[src/rtl/chip_droid_pkg.sv]
// Shared constants for the chip_droid IO front end: sensor count, default
// debounce lengths and the sensor bit positions.
package chip_droid_pkg;

    localparam int NUM_SNS    = 4;
    localparam int DB_BTN_DEF = 1000;
    localparam int DB_SNS_DEF = 8;

    localparam int S1_IDX = 0;
    localparam int S2_IDX = 1;
    localparam int S3_IDX = 2;
    localparam int S4_IDX = 3;

endpackage

[src/rtl/debounce_ch.sv]
// One conditioned input: 2-flop synchroniser, stability counter and a
// combinational flag that is high on the cycle before clean goes 0->1.
module debounce_ch #(
    parameter int DB = 8
) (
    input  logic clk,
    input  logic rst_n,
    input  logic raw,
    output logic clean,
    output logic rise
);

    localparam int             CW   = $clog2(DB + 1);
    localparam logic [CW-1:0]  LAST = CW'(DB - 1);

    logic          sync1_reg;
    logic          sync_reg;
    logic [CW-1:0] cnt_reg;
    logic          clean_reg;

    // Asserted exactly when the next edge will move clean from 0 to 1.
    assign rise  = sync_reg & ~clean_reg & (cnt_reg == LAST);
    assign clean = clean_reg;

    always_ff @(posedge clk or negedge rst_n) begin
        if (!rst_n) begin
            sync1_reg <= 1'b0;
            sync_reg  <= 1'b0;
            cnt_reg   <= '0;
            clean_reg <= 1'b0;
        end else begin
            sync1_reg <= raw;
            sync_reg  <= sync1_reg;
            if (sync_reg == clean_reg) begin
                cnt_reg <= '0;
            end else if (cnt_reg == LAST) begin
                clean_reg <= sync_reg;
                cnt_reg   <= '0;
            end else begin
                cnt_reg <= cnt_reg + 1'b1;
            end
        end
    end

endmodule

[src/rtl/input_conditioner.sv]
// Conditions the mode button and obstacle sensors: debounced levels, a
// single-cycle press pulse and a sensor-valid flag after startup settling.
module input_conditioner
    import chip_droid_pkg::*;
#(
    parameter int DB_BTN = DB_BTN_DEF,
    parameter int DB_SNS = DB_SNS_DEF
) (
    input  logic               clk,
    input  logic               rst_n,
    input  logic               b_raw,
    input  logic [NUM_SNS-1:0] s_raw,
    output logic               b_level,
    output logic               b_pulse,
    output logic [NUM_SNS-1:0] s_clean,
    output logic               s_valid
);

    localparam int              START_MAX_I = DB_SNS + 2;
    localparam int              SCW         = $clog2(START_MAX_I + 1);
    localparam logic [SCW-1:0]  START_MAX   = SCW'(START_MAX_I);
    localparam logic [SCW-1:0]  START_LAST  = SCW'(START_MAX_I - 1);

    logic               btn_rise;
    logic [NUM_SNS-1:0] sns_rise_unused;
    logic               b_pulse_reg;
    logic               s_valid_reg;
    logic [SCW-1:0]     start_cnt_reg;

    debounce_ch #(.DB(DB_BTN)) u_btn (
        .clk   (clk),
        .rst_n (rst_n),
        .raw   (b_raw),
        .clean (b_level),
        .rise  (btn_rise)
    );

    for (genvar gi = 0; gi < NUM_SNS; gi++) begin : g_sns
        debounce_ch #(.DB(DB_SNS)) u_sns (
            .clk   (clk),
            .rst_n (rst_n),
            .raw   (s_raw[gi]),
            .clean (s_clean[gi]),
            .rise  (sns_rise_unused[gi])
        );
    end

    // Pulse is registered on the same edge that raises b_level.
    always_ff @(posedge clk or negedge rst_n) begin
        if (!rst_n) begin
            b_pulse_reg   <= 1'b0;
            s_valid_reg   <= 1'b0;
            start_cnt_reg <= '0;
        end else begin
            b_pulse_reg <= btn_rise;
            if (start_cnt_reg != START_MAX) begin
                start_cnt_reg <= start_cnt_reg + 1'b1;
            end
            if (start_cnt_reg == START_LAST) begin
                s_valid_reg <= 1'b1;
            end
        end
    end

    assign b_pulse = b_pulse_reg;
    assign s_valid = s_valid_reg;

endmodule
[config.mk]
export PLATFORM = asap7
export DESIGN_NAME = input_conditioner
export DESIGN_NICKNAME = d
export VERILOG_FILES = /design/src/rtl/chip_droid_pkg.sv /design/src/rtl/debounce_ch.sv /design/src/rtl/input_conditioner.sv
export SDC_FILE = /design/constraint.sdc
export NUM_CORES = 1
export LEC_CHECK = 0
export ABC_CLOCK_PERIOD_IN_PS = 220
export BUFFER_PORTS_ARGS = -buffer_cell BUFx2_ASAP7_75t_R
export CAP_MARGIN = 5
export CORE_AREA = 1 1 8.4 8.6
export CORNER = TC
export CTS_BUF_LIST = BUFx8_ASAP7_75t_R BUFx16f_ASAP7_75t_R
export DETAILED_ROUTE_END_ITERATION = 12
export DIE_AREA = 0 0 9.4 9.6
export PLACE_DENSITY = 0.76
export SETUP_SLACK_MARGIN = 40.0
export SLEW_MARGIN = 25
export SYNTH_ARGS = -nofsm -noshare
export SYNTH_HDL_FRONTEND = slang
export SYNTH_SLANG_ARGS = --single-unit
[constraint.sdc]
# times in ps, capacitances in fF
create_clock -name clk -period 220 [get_ports clk]
set_input_delay 0 -clock clk [delete_from_list [all_inputs] [get_ports clk]]
set_output_delay 0 -clock clk [all_outputs]
set_load 2 [all_outputs]
* Yosys cells after proc, flatten, opt, wreduce, memory -nomap -nowiden
Cells that the tools add are included.
Storage, ports and cells: bits in registers 47, output and inout port bits 7, input bits 7
Cells by class: multiplexer cells 10, add/subtract/negate cells 6, reduce and logical (&&, ||, !) cells 5, equal/unequal tests 12, bitwise gates (word level) 8
Operators with widths (number):
- 4-bit 2-to-1 mux | 8
- 4-bit by 1-bit adder with 4-bit output, second input constant | 5
- 10-bit 2-to-1 mux | 2
- 4-bit by 3-bit equality test with 1-bit output, second input constant | 4
- 10-bit by 1-bit adder with 10-bit output, second input constant | 1
- 10-bit equality test, second input constant | 1
- 2-bit AND reduction | 5
- 1-bit NOT | 6
- 1-bit equality test | 5
- 4-bit equality test, second input constant | 1
- 4-bit inequality test, second input constant | 1
- 1-bit AND | 2

* Depth between registers and ports, before layout
Gate-level depths: netlist of run 1.
word-level depth 3, gate-level depth with buffers 4, gate-level depth less buffers 3

* By module
From an unflattened synthesis of run 1, not the netlist that was laid out.
Unflattened totals: cells, all modules 179, area total of the unflattened synthesis 30.166 um^2
Modules (own cells, without submodules):
- debounce_ch (g_sns[0].u_sns ...) | area an instance 4.345 um^2, cells an instance 26, times used 4
- debounce_ch (u_btn) | area an instance 9.215 um^2, cells an instance 55, times used 1
- input_conditioner | area an instance 3.572 um^2, cells an instance 20, times used 1

* Least setup slack after synthesis of run 1
No wires, ideal clock.
path kind reg2reg, start point reg u_btn.cnt_reg[0], end point reg u_btn.cnt_reg[5], slack -4.4 ps, required time 201.3 ps, data arrival time 205.7 ps, cell stages (with the launch flop) 5, path through DFFASRHQNx1 OR5x1 BUFx3 XOR2x2 AND2x2
Between the ends: word-level cells in the longest chain between the ends 3, elaborated cells on any way between the ends 4
Ends and longest elaborated chain:
- start: declaration | RTL line debounce_ch.sv:18 | logic [CW-1:0] cnt_reg;
- start signal: assignment | RTL line debounce_ch.sv:40 | cnt_reg <= cnt_reg + 1'b1;
- 10-bit by 1-bit adder with 10-bit output or 10-bit equality test (tied branches) | RTL line debounce_ch.sv:40, debounce_ch.sv:36
- 10-bit 2-to-1 mux * | RTL line debounce_ch.sv:36 | end else if (cnt_reg == LAST) begin
- 10-bit 2-to-1 mux * | RTL line debounce_ch.sv:34 | if (sync_reg == clean_reg) begin
Every way passes the cells marked *; elsewhere a longest branch is shown, timed or not. A chain may end at the register's enable or synchronous reset.

* Worst setup path after layout of run 1
start point reg u_btn.cnt_reg[1], end point reg u_btn.cnt_reg[8]
The elaborated chain is that of the path after synthesis.

==> run summary, run 1 <==
The post-route worst hold slack came out at -0.491 ps. The internal power of the cells totals 0.425 mW. The area overhead of the layout relative to synthesis is 32.1%. Once detail routing completed, the nets flagged for antenna violations numbered 0.

Max-cap violations in this run came to 0. The port buffer count is 13. Summed over all nets, wire length on M3 after detailed routing comes to 208 um. The minimum setup slack after placement is 0.357 ps. Setup violations remaining at the end of the flow were counted as 0.

The sink count of the clock tree came out at 47. The post-synthesis instance total is 159. The flow ran to the end, but the final reports show violations. The max-slew violation count came out at 0. The synthesized netlist devotes 10.2% of its cell area to compound gates.

Of all cell types, the one taking the most synthesized area is DFFASRHQNx1_ASAP7_75t_R. The final reports fail on hold timing. The CTS clock-pin slew for the worst setup and hold paths is 18 ps. The standby leakage power is 26.9 nW. The total overflow left after global routing is 0. The power dissipated by switching net loads came out at 0.183 mW. The required time at the endpoint of the critical path came out at 251 ps. The floorplan has 27 rows. In this run the count of I/O pins placed on the die edge is 14. Data on the critical path arrives at its endpoint at 242 ps. Registers are responsible for 42.7% of the overall power.

After synthesis, the largest area contributor takes up 62.3% of total cell area. The type of the worst min-delay path is in -> async. The final hold violation count is 2.

The wire length of the first global-routing pass is 654 um. Per report_power, the combinational group accounts for 29.8% of the total. The routed design has 400 um of wire. The H-tree generated during clock tree synthesis spans 2 levels. The power density over the cells came out at 16100 nW/um2. The worst slew margin relative to its limit came out at 36.7%. The area fraction in and, or, nand and nor cells after synthesis is 15.8%. The final-stage net count is 271. In this run the worst path has a maximum fanout of 6. Entering global routing, the biggest net connects 48 pins. After synthesis the netlist holds a flip-flop and latch count of 47. The routed length on M2 is 152 um.

The number of global-route vias before repair is 1536. The number of vias after detailed routing came out at 1702. The synthesized netlist devotes 0% of its cell area to adder and majority cells.

The layout has 271 filler cells. The launching element type of the critical path is a flop. The post-synthesis sequential area ratio came out at 62.3%. The TritonCTS buffer count is 5. The tree is rooted in a BUFx8_ASAP7_75t_R. The number of cells traversed by the worst register-to-register path is 4. The synthesized area per cell is 0.180 um2. The sum of negative setup slack came out at 0 ps. After detailed routing, the average wire length per cell comes to 1.25 um. The classification of the worst setup path is reg -> reg.

For this run, the detailed router's first-pass iteration total came to 2. The routed design uses 31 um of M4 wire. The worst vdd rail ir drop came out at 4170 uV. Summed over all nets, the half-perimeter wirelength after detailed placement is 260 um. The vertical die dimension came out at 9.60 um. The aggregate global-route resource usage is 5.79%. The detailed-route vias per instance is 5.34.

The multi-input logic area came out at 9.65 um2. Tracing the worst setup path back leads to its startpoint at u_btn.cnt_reg[1]. The horizontal die dimension came out at 9.40 um. The XOR/XNOR share of the synthesized area came out at 7.29%.

The worst-case clock buffer depth is 2. The initial utilization of the core area, before any placement, comes to 53.4%. For this run, the number of Yosys warnings is 1. After layout, the minimum clock period comes to 210 ps. The count of different cell masters after synthesis came out at 21. For the final database, setup skew stands at 2.95 ps. The fmax is 4.76 GHz. By area, the combinational part of the netlist is dominated by simple AND/OR/NAND/NOR gates. The share of layout cells above drive strength 1 is 40.8%.

In the layout the commonest cells are DFFASRHQNx1_ASAP7_75t_R, TIEHIx1_ASAP7_75t_R, BUFx2_ASAP7_75t_R. The beginning of the worst register-to-register path is u_btn.cnt_reg[1]. After layout, the worst setup slack is 9.89 ps. Setup repair after global routing could not meet its margin everywhere.

The final weighted congestion in routability-driven placement came out at 0.516. The number of flip-flops under the largest register name is 16. After synthesis, the cell types taking the most area are DFFASRHQNx1_ASAP7_75t_R, XOR2x2_ASAP7_75t_R, OAI21x1_ASAP7_75t_R. STA classifies the critical path endpoint as a flop. The sequential cell area is 17.8 um2.

The switching fraction of total power came out at 30.1%. Clock latency on the worst-skew pair, taken at its later pin, is 49 ps. The placeable core area is 53.5 um2. Overall power consumption after layout is estimated at 0.608 mW.

The period utilization came out at 95.5%. The area of the die is 90.2 um2. The number of diodes added for antenna fixing came out at 0.

TritonCTS built the clock tree. The portion of total power attributed to the clock network is 27.5%. The slew at the pin with the worst max-slew slack is 203 ps. The final routed DRC violation total is 0. The netlist area before placement came out at 28.6 um2. For this block, the initial DRC count from the detailed router was 20. The register-to-register setup slack came out at 10 ps.
-- synth_stat cells --
master                   count
OR4x1_ASAP7_75t_R            2
INVx1_ASAP7_75t_R           19
NOR2x1_ASAP7_75t_R           4
BUFx2_ASAP7_75t_R            4
BUFx3_ASAP7_75t_R            1
OA21x2_ASAP7_75t_R           6
OR4x2_ASAP7_75t_R            2
DFFASRHQNx1_ASAP7_75t_R     47
OAI21x1_ASAP7_75t_R         10
OR5x1_ASAP7_75t_R            2
OR2x2_ASAP7_75t_R            1
OA31x2_ASAP7_75t_R           1
AOI21x1_ASAP7_75t_R          4
TIEHIx1_ASAP7_75t_R          1
NOR3x1_ASAP7_75t_R           1
AND3x1_ASAP7_75t_R          12
OA211x2_ASAP7_75t_R          4
AND2x2_ASAP7_75t_R          13
XOR2x2_ASAP7_75t_R          13
NAND2x1_ASAP7_75t_R          4
OR3x1_ASAP7_75t_R            8
-- power by group through the flow --
stage | combinational [mW] | sequential, mW | clock [mW]
floorplan | 0.114 | 0.267 | 0
global placement | 0.128 | 0.269 | 0
detailed placement | 0.131 | 0.270 | 0
CTS | 0.138 | 0.266 | 0.170
global route | 0.189 | 0.262 | 0.177
finish | 0.181 | 0.260 | 0.167
-- through the flow --
step / std cells / area [um2] / utilization [%]
2_1_floorplan: 205 / 30.7 / -
3_3_place_gp: 276 / 33.5 / 62.7
3_5_place_dp: 276 / 33.5 / 62.7
4_1_cts: 306 / 36.4 / 68.0
5_1_grt: 319 / 37.8 / 70.6
6_report: 319 / 37.8 / 70.6
-- metal layers --
| metal | part of all wire, % | track usage (%) | up-vias |
|---|---|---|---|
| M7 | 0 | 0 | - |
| M6 | 0 | 0 | 0 |
| M5 | 1.5 | 1.61 | 0 |
| M4 | 7.8 | 2.46 | 9 |
| M3 | 52 | 11.8 | 66 |
| M2 | 38 | 12.4 | 948 |
| M1 | - | - | 679 |
-- worst max-delay path, stage by stage (launching register included) --
cell	delay, ps
DFFASRHQNx1_ASAP7_75t_R	61
OR5x1_ASAP7_75t_R	62
BUFx3_ASAP7_75t_R	31
OAI21x1_ASAP7_75t_R	13
OA211x2_ASAP7_75t_R	27
-- what timing repair did --
| item | 4_1_cts | 5_1_grt |
|---|---|---|
| endpoints found under the hold margin | 52 | 0 |
| setup buffers | 6 | 13 |
| hold buffers | 16 | 0 |
| setup endpoints to repair | 10 | 16 |
| gates resized for setup | 0 | 5 |
| pin swaps | 5 | 7 |
-- cells by family after synthesis --
group | count (synthesis)
buffers and inverters | 24
other | 1
and+or+nand+nor | 49
xor gates and xnor gates | 13
AOI/OAI and AO/OA | 25
DFF | 47
-- final timing paths --
path / endpoint
worst max-delay path: u_btn.cnt_reg[8]
worst min-delay path: u_btn.cnt_reg[6]
worst max register to register: u_btn.cnt_reg[8]
worst min register to register: g_sns[0].u_sns.sync_reg
max in group asynchronous: g_sns[0].u_sns.cnt_reg[1]
min in group clk: g_sns[1].u_sns.sync1_reg
-- final cells by class --
class / instances / area share (%)
flip-flops and latches: 47 / 47.2
multi-input cells: 87 / 25.5
inverters: 19 / 2.20
clock buffers: 5 / 2.32
tie cells: 47 / 5.44
well taps: 54 / 4.17
clock inverters: 3 / 0.618
repair buffers: 57 / 12.5
(Power assumes the default switching activity.)
==> run 2: changes to the inputs <==
Settings changed: BUFFER_PORTS_ARGS -buffer_cell BUFx2_ASAP7_75t_R to default, DONT_BUFFER_PORTS from default to 1, PLACE_DENSITY 0.76 to 0.73.
==> run 2 against run 1 <==
  * Sequential power is essentially flat
  * Non-clock buffer count shrank 11
  * The run now ends clean
  * First-iteration DRC count shrank 15%
  * Total power grew 0.38%
  * Combinational power shrank 9%
  * Final cell count shrank 3.4%
==> run summary, run 2 (same netlist as run 1, synthesis figures left out) <==
The run finished with clean final reports. The detailed-placement wirelength estimate is 288 um. The M3 demand-to-capacity share in global routing came out at 15.2%. The critical path is of the reg -> reg type. The worst slew margin relative to its limit is 38.2%.

The tightest hold path in the finished design has a slack of 3.58 ps. The final worst slack came out at 4.40 ps. The final total power came out at 0.611 mW. At the pin with the least slew margin, the transition time is 198 ps. The row count is 27.

After detailed routing, the average wire length per cell comes to 1.42 um. For this block, the initial DRC count from the detailed router was 17. The period utilization came out at 98.0%. Routability-driven placement finished with a final weighted congestion of 0.548. The max-slew violation count was 0. The clock network latency to the later pin of the worst-skew pair is 48 ps. Global routing used 6.38% of the available tracks across all layers.

The total congestion overflow came out at 0. The final cell utilization of the core came out at 69.0%. The minimum setup slack after placement came out at 3.89 ps. The first-pass iteration count of the detailed router is 3. Based on the critical path, the design can be clocked at up to 4.64 GHz.

The total placed cells including tap cells came out at 263. The starting density of the core is 53.4%. The register-to-register setup slack is 4 ps. Sequential cells burn 42.4% of the power. The total of fill cells in the finished design came out at 259. The critical path's largest stage delay is 67 ps.

The number of I/O pins is 14. The minimum clock period came out at 216 ps. Data arrives at the worst endpoint at 258 ps. The largest individual stage delay along the critical path comes from the cell DFFASRHQNx1_ASAP7_75t_R.

The vertical die dimension is 9.60 um. The final hold violation count came out at 0. The number of global-route vias before repair is 1713.

Leaving out fill and tap cells, the most frequent cells in the layout are DFFASRHQNx1_ASAP7_75t_R, TIEHIx1_ASAP7_75t_R, BUFx2_ASAP7_75t_R. STA classifies the critical path endpoint as a flop. IR analysis of the VDD net gives a maximum drop of 5220 uV.

The horizontal die dimension came out at 9.40 um. The number of flip-flops under the largest register name is 16. The TritonCTS buffer count came out at 5.

In this design, the largest share of critical-path delay is due to compound AO/OA/AOI/OAI gates. After routing, the total negative slack on setup checks comes to 0 ps. Summing over every cut layer, the via total after detailed routing is 1752. Once detail routing completed, the nets flagged for antenna violations numbered 0.

The switching fraction of total power came out at 28.5%. The post-route cell area came out at 37.0 um2. The total wire length came out at 438 um.

The global-route track usage on M4 came out at 2.28%. The min-delay analysis places its worst path in the category in -> reg. The area of the die is 90.2 um2.

Walking the worst path, the cells encountered are BUFx3, OR3x2, OA31x2, OA211x2. The wire length of the first global-routing pass came out at 734 um. The total area inside the core boundary comes to 53.5 um2.

The power density over the cells is 16500 nW/um2. The detailed-route vias per instance is 5.69. The finished layout holds 308 standard cells, fillers aside. Setup violations remaining at the end of the flow were counted as 0.

The global routing usage on M2 came out at 11.5%. The sequential cell area is 17.8 um2. The clock skew after layout is 2.13 ps. After the last flow step, the layout net total stands at 260.

The internal power came out at 0.436 mW. The number of max-cap violations is 0. The combinational share of power is 26.9%. The H-tree was split into 2 levels.

For the worst setup path, the data required time is 263 ps. In this run, the clock network consumes 30.7% of the power. The number of antenna diodes in the final layout is 0. The placed standard-cell area came out at 32.7 um2. For this design the total switching power over the nets is 0.174 mW. Of the cells placed in the final design, the portion with a size suffix greater than 1 is 37.0%. The pin count of the biggest net entering global routing came out at 48. The clock root buffer master is BUFx8_ASAP7_75t_R. The clock drives 47 sinks. The clock tree from TritonCTS is built. The global routing stage identified its most utilized layer as M3.

The port buffer count is 0. The worst-case clock buffer depth came out at 2. The final routed DRC violation total is 0. The launching element type of the critical path is a flop. The peak fanout along the critical path is 6.

The analysis attributes to cell leakage a power of 25.7 nW. The area overhead of the layout relative to synthesis is 29.3%. The number of buffers and inverters on the critical path came out at 1. The multi-input combinational cells in the finished layout cover a total of 9.54 um2. Setup repair after global routing could not meet its margin everywhere.

The CTS clock-pin slew for the worst setup and hold paths came out at 17 ps.
==> run 2: layer usage <==
layer | routed length [um] | share of wire [%]
M7 | 0 | 0
M2 | 145 | 33
M3 | 251 | 57
M5 | 9 | 2.1
M4 | 31 | 7.1
M6 | 0 | 0
==> run 2: power by group through the flow <==
stage	clock network [mW]	registers, mW	logic (mW)
after floorplan	0	0.267	0.114
after global placement	0	0.268	0.115
after detailed placement	0	0.270	0.118
after CTS	0.189	0.266	0.133
after global routing	0.196	0.260	0.171
final	0.187	0.259	0.165
==> run 2: final timing paths <==
path / cells past startpoint / start / end
max in group asynchronous: 2 / rst_n / g_sns[1].u_sns.cnt_reg[0]
min in group asynchronous: 2 / rst_n / g_sns[0].u_sns.sync1_reg
max reg2reg: 4 / u_btn.cnt_reg[0] / u_btn.cnt_reg[7]
min reg2reg: 1 / g_sns[2].u_sns.sync1_reg / g_sns[2].u_sns.sync_reg
min: 4 / s_raw[3] / g_sns[3].u_sns.sync1_reg
max: 4 / u_btn.cnt_reg[0] / u_btn.cnt_reg[7]
==> run 2: final cells by class <==
type | count | share of cell area, %
clock buffers | 7 | 3.31
tie cells | 47 | 5.56
clock inverters | 1 | 0.118
repair buffers | 46 | 10.5
multi-input cells | 87 | 25.8
flip-flops and latches | 47 | 48.2
inverters | 19 | 2.25
well taps | 54 | 4.26
==> run 2: worst min-delay path: stages <==
cell and delay (ps):
BUFx2_ASAP7_75t_R 15, BUFx2_ASAP7_75t_R 17, BUFx2_ASAP7_75t_R 17, BUFx2_ASAP7_75t_R 17
==> run 2: what timing repair did <==
| action | in CTS | in global routing |
|---|---|---|
| endpoints found under the hold margin | 52 | 0 |
| hold buffers | 22 | 0 |
| pin swaps | 6 | 6 |
| setup endpoints to repair | 10 | 15 |
| setup buffers | 7 | 8 |
| resized for setup | 2 | 2 |
==> run 3: changes to the inputs <==
Settings changed: CTS_BUF_LIST BUFx8_ASAP7_75t_R BUFx16f_ASAP7_75t_R to BUFx16f_ASAP7_75t_R.
==> run 3 against run 2 <==
  * The flow now finishes with violations (hold timing)
  * Largest cell class unchanged
  * Worst setup slack improved by 1.3 ps
  * Critical path depth unchanged
  * First-iteration DRC count decreased by 35%
  * Total power increased by 10%
  * Utilization increased by 0.63 points
  * Die area unchanged
  * Critical path type unchanged
  * Sequential cell count unchanged
  * Design area increased by 0.91%
  * Fmax increased by 0.59%
  * Clock power increased by 36%
  * Global-route usage increased by 0.11 points
==> run summary, run 3 (same netlist as run 1, synthesis figures left out) <==
Timing would allow up to 4.67 GHz. The number of setup violations in the final report is 0. The sequential cell area came out at 17.8 um2. The clock skew after layout is 2.45 ps. The wire-length estimate of the detail-placed layout is 288 um. Port buffering added 0 buffers. Measured along the x axis, the die boundary spans 9.40 um. TritonCTS built the clock tree.

In this run the critical register-to-register path is launched from u_btn.cnt_reg[0]. The worst-case clock buffer depth came out at 2. The placeable core area came out at 53.5 um2. The endpoint identified for the worst register-to-register timing path is u_btn.cnt_reg[7]. The multi-input logic area is 9.54 um2. The required time at the endpoint of the critical path is 253 ps.

The number of I/O pins is 14. The area overhead of the layout relative to synthesis came out at 30.4%. The final hold violation count is 3. The post-route worst hold slack is -1.18 ps.

For this run, the total global-route usage over all layers was measured as 6.50%. The max-slew violation count came out at 0. Cell internal power was estimated by the tool at 0.485 mW. The final reports fail on hold timing. The portion of total power attributed to the clock network came out at 37.7%. Once detail routing completed, the nets flagged for antenna violations numbered 0. The register-to-register setup slack is 6 ps. Setup repair after global routing could not meet its margin everywhere.

The detailed-route vias per instance came out at 5.76. The combinational share of power came out at 23.4%. At the pin with the least slew margin, the transition time is 199 ps.

The power density over the cells is 18000 nW/um2. The number of cells traversed by the worst register-to-register path is 4. The worst setup path is of the reg -> reg kind.

The number of max-cap violations is 0. The floorplan has 27 rows. The type of the worst min-delay path is in -> async. In this run the power spent charging and discharging nets is 0.188 mW. Of all nets on the critical path, the largest fanout is 6. The filler cells instantiated in the layout total 251. The share of layout cells above drive strength 1 is 36.5%.

The clock network latency to the later pin of the worst-skew pair is 41 ps. CTS built an H-tree with a depth of 2. The slowest stage of the critical path is the DFFASRHQNx1_ASAP7_75t_R cell. The signal on the critical path passes through BUFx3, OR3x2, OA31x2, OA211x2. The final routed DRC violation total is 0. The number of vias after detailed routing came out at 1762. The library cells used most frequently in the layout, excluding fill and tap cells, are DFFASRHQNx1_ASAP7_75t_R, TIEHIx1_ASAP7_75t_R, BUFx2_ASAP7_75t_R. The data arrival time of the worst path is 248 ps. The vertical die dimension came out at 9.60 um. The clock root buffer master is BUFx16f_ASAP7_75t_R.

The period utilization came out at 97.4%. The die covers 90.2 um2. The critical path's largest stage delay came out at 65 ps. The register with the most flip-flops in the layout has 16 of them.

The flow ran to the end, but the final reports show violations. Once layout is done, the placed cells without fillers occupy 37.3 um2. STA classifies the critical path startpoint as a flop. The minimum clock period came out at 214 ps.

The TritonCTS buffer count is 5. The repair_antennas step left the layout with diodes totalling 0. The wire length of the first global-routing pass came out at 730 um. The first-pass iteration count of the detailed router is 2.

The sum of negative setup slack came out at 0 ps. The number of global-route vias before repair is 1694. Once the floorplan was initialized, standard cells occupied 53.4% of the core. The final weighted congestion in routability-driven placement is 0.548. The final-stage net count is 258.

After detailed routing, the average wire length per cell comes to 1.46 um. The initial detailed-routing violation count came out at 11. The total wire length is 446 um. The standby leakage power is 26.5 nW. The pin count of the biggest net entering global routing is 48.

The CTS clock-pin slew for the worst setup and hold paths is 11 ps. The switching fraction of total power is 28.0%. The placed standard-cell area is 32.7 um2. The worst slew margin relative to its limit is 37.7%. Summed over all layers, the global routing overflow is 0. The share of power burned in registers came out at 38.9%. STA classifies the critical path endpoint as a flop. The sink count of the clock tree is 47.

The worst vdd rail ir drop is 6180 uV.
run 3: cell count changes in the layout (fill, tap and decap cells not counted):
cell                 previous run  this run
BUFx8_ASAP7_75t_R               7         0
BUFx16f_ASAP7_75t_R             0         5
INVx2_ASAP7_75t_R               0         2
BUFx2_ASAP7_75t_R              22        21
BUFx3_ASAP7_75t_R              21        20
run 3: power by group through the flow:
stage          Sequential, mW  Clock, mW  Combinational, mW
2_1_floorplan           0.267          0              0.114
3_3_place_gp            0.268          0              0.115
3_5_place_dp            0.270          0              0.118
4_1_cts                 0.267      0.255              0.133
5_1_grt                 0.263      0.262              0.164
6_report                0.261      0.254              0.158
run 3: metrics by stage:
stage          hold WS, ps  utilization (%)  total power, mW  cells  worst slack (ps)
2_1_floorplan        -21.2                -            0.381    205              1.82
6_report             -1.18             69.7            0.673    306              5.66
3_5_place_dp         -20.5             61.0            0.388    263              3.89
3_3_place_gp         -20.4             61.0            0.383    263              8.25
5_1_grt               3.76             69.7            0.690    306              3.17
4_1_cts              0.943             68.6            0.654    300              9.18
run 3: critical path: cells and delay by family (launching register included):
family,cells,cell delay (ps)
compound gates,2,73
flops,1,65
simple gates,1,43
buf+inv,1,26
run 3: worst max-delay path by stage:
stage | start | end | slack [ps] | cells after the start
after floorplan | u_btn.cnt_reg[1] | u_btn.cnt_reg[5] | 2 | 4
after global placement | u_btn.cnt_reg[7] | u_btn.cnt_reg[8] | 8 | 3
after detailed placement | u_btn.cnt_reg[7] | u_btn.cnt_reg[8] | 4 | 3
after CTS | u_btn.cnt_reg[2] | u_btn.cnt_reg[7] | 9 | 4
after global routing | u_btn.cnt_reg[0] | u_btn.cnt_reg[6] | 3 | 4
final | u_btn.cnt_reg[0] | u_btn.cnt_reg[7] | 6 | 4
run 3: metal layers:
layer / vias to the layer above / global-route usage, % / routed length [um] / share of wire, %
M1: 653 / - / - / -
M2: 1020 / 11.7 / 149 / 33
M3: 79 / 14.8 / 251 / 56
M4: 10 / 2.87 / 33 / 7.4
M5: 0 / 2.24 / 12 / 2.7
M6: 0 / 0 / 0 / 0
M7: - / 0 / 0 / 0
run 3: timing repair:
item | 4_1_cts | 5_1_grt
endpoints found under the setup margin | 10 | 15
setup buffers | 8 | 6
endpoints found under the hold margin | 52 | 0
hold buffers | 21 | 0
pin swaps | 7 | 7
gates resized for setup | 2 | 2
run 3: cell type report:
class	count	share of cell area, %
inverter	19	2.23
clock inverter	3	0.430
sequential	47	47.8
clock buffer	5	4.30
tie	47	5.51
timing repair buffer	44	9.97
multi-input combinational	87	25.6
tap	54	4.22
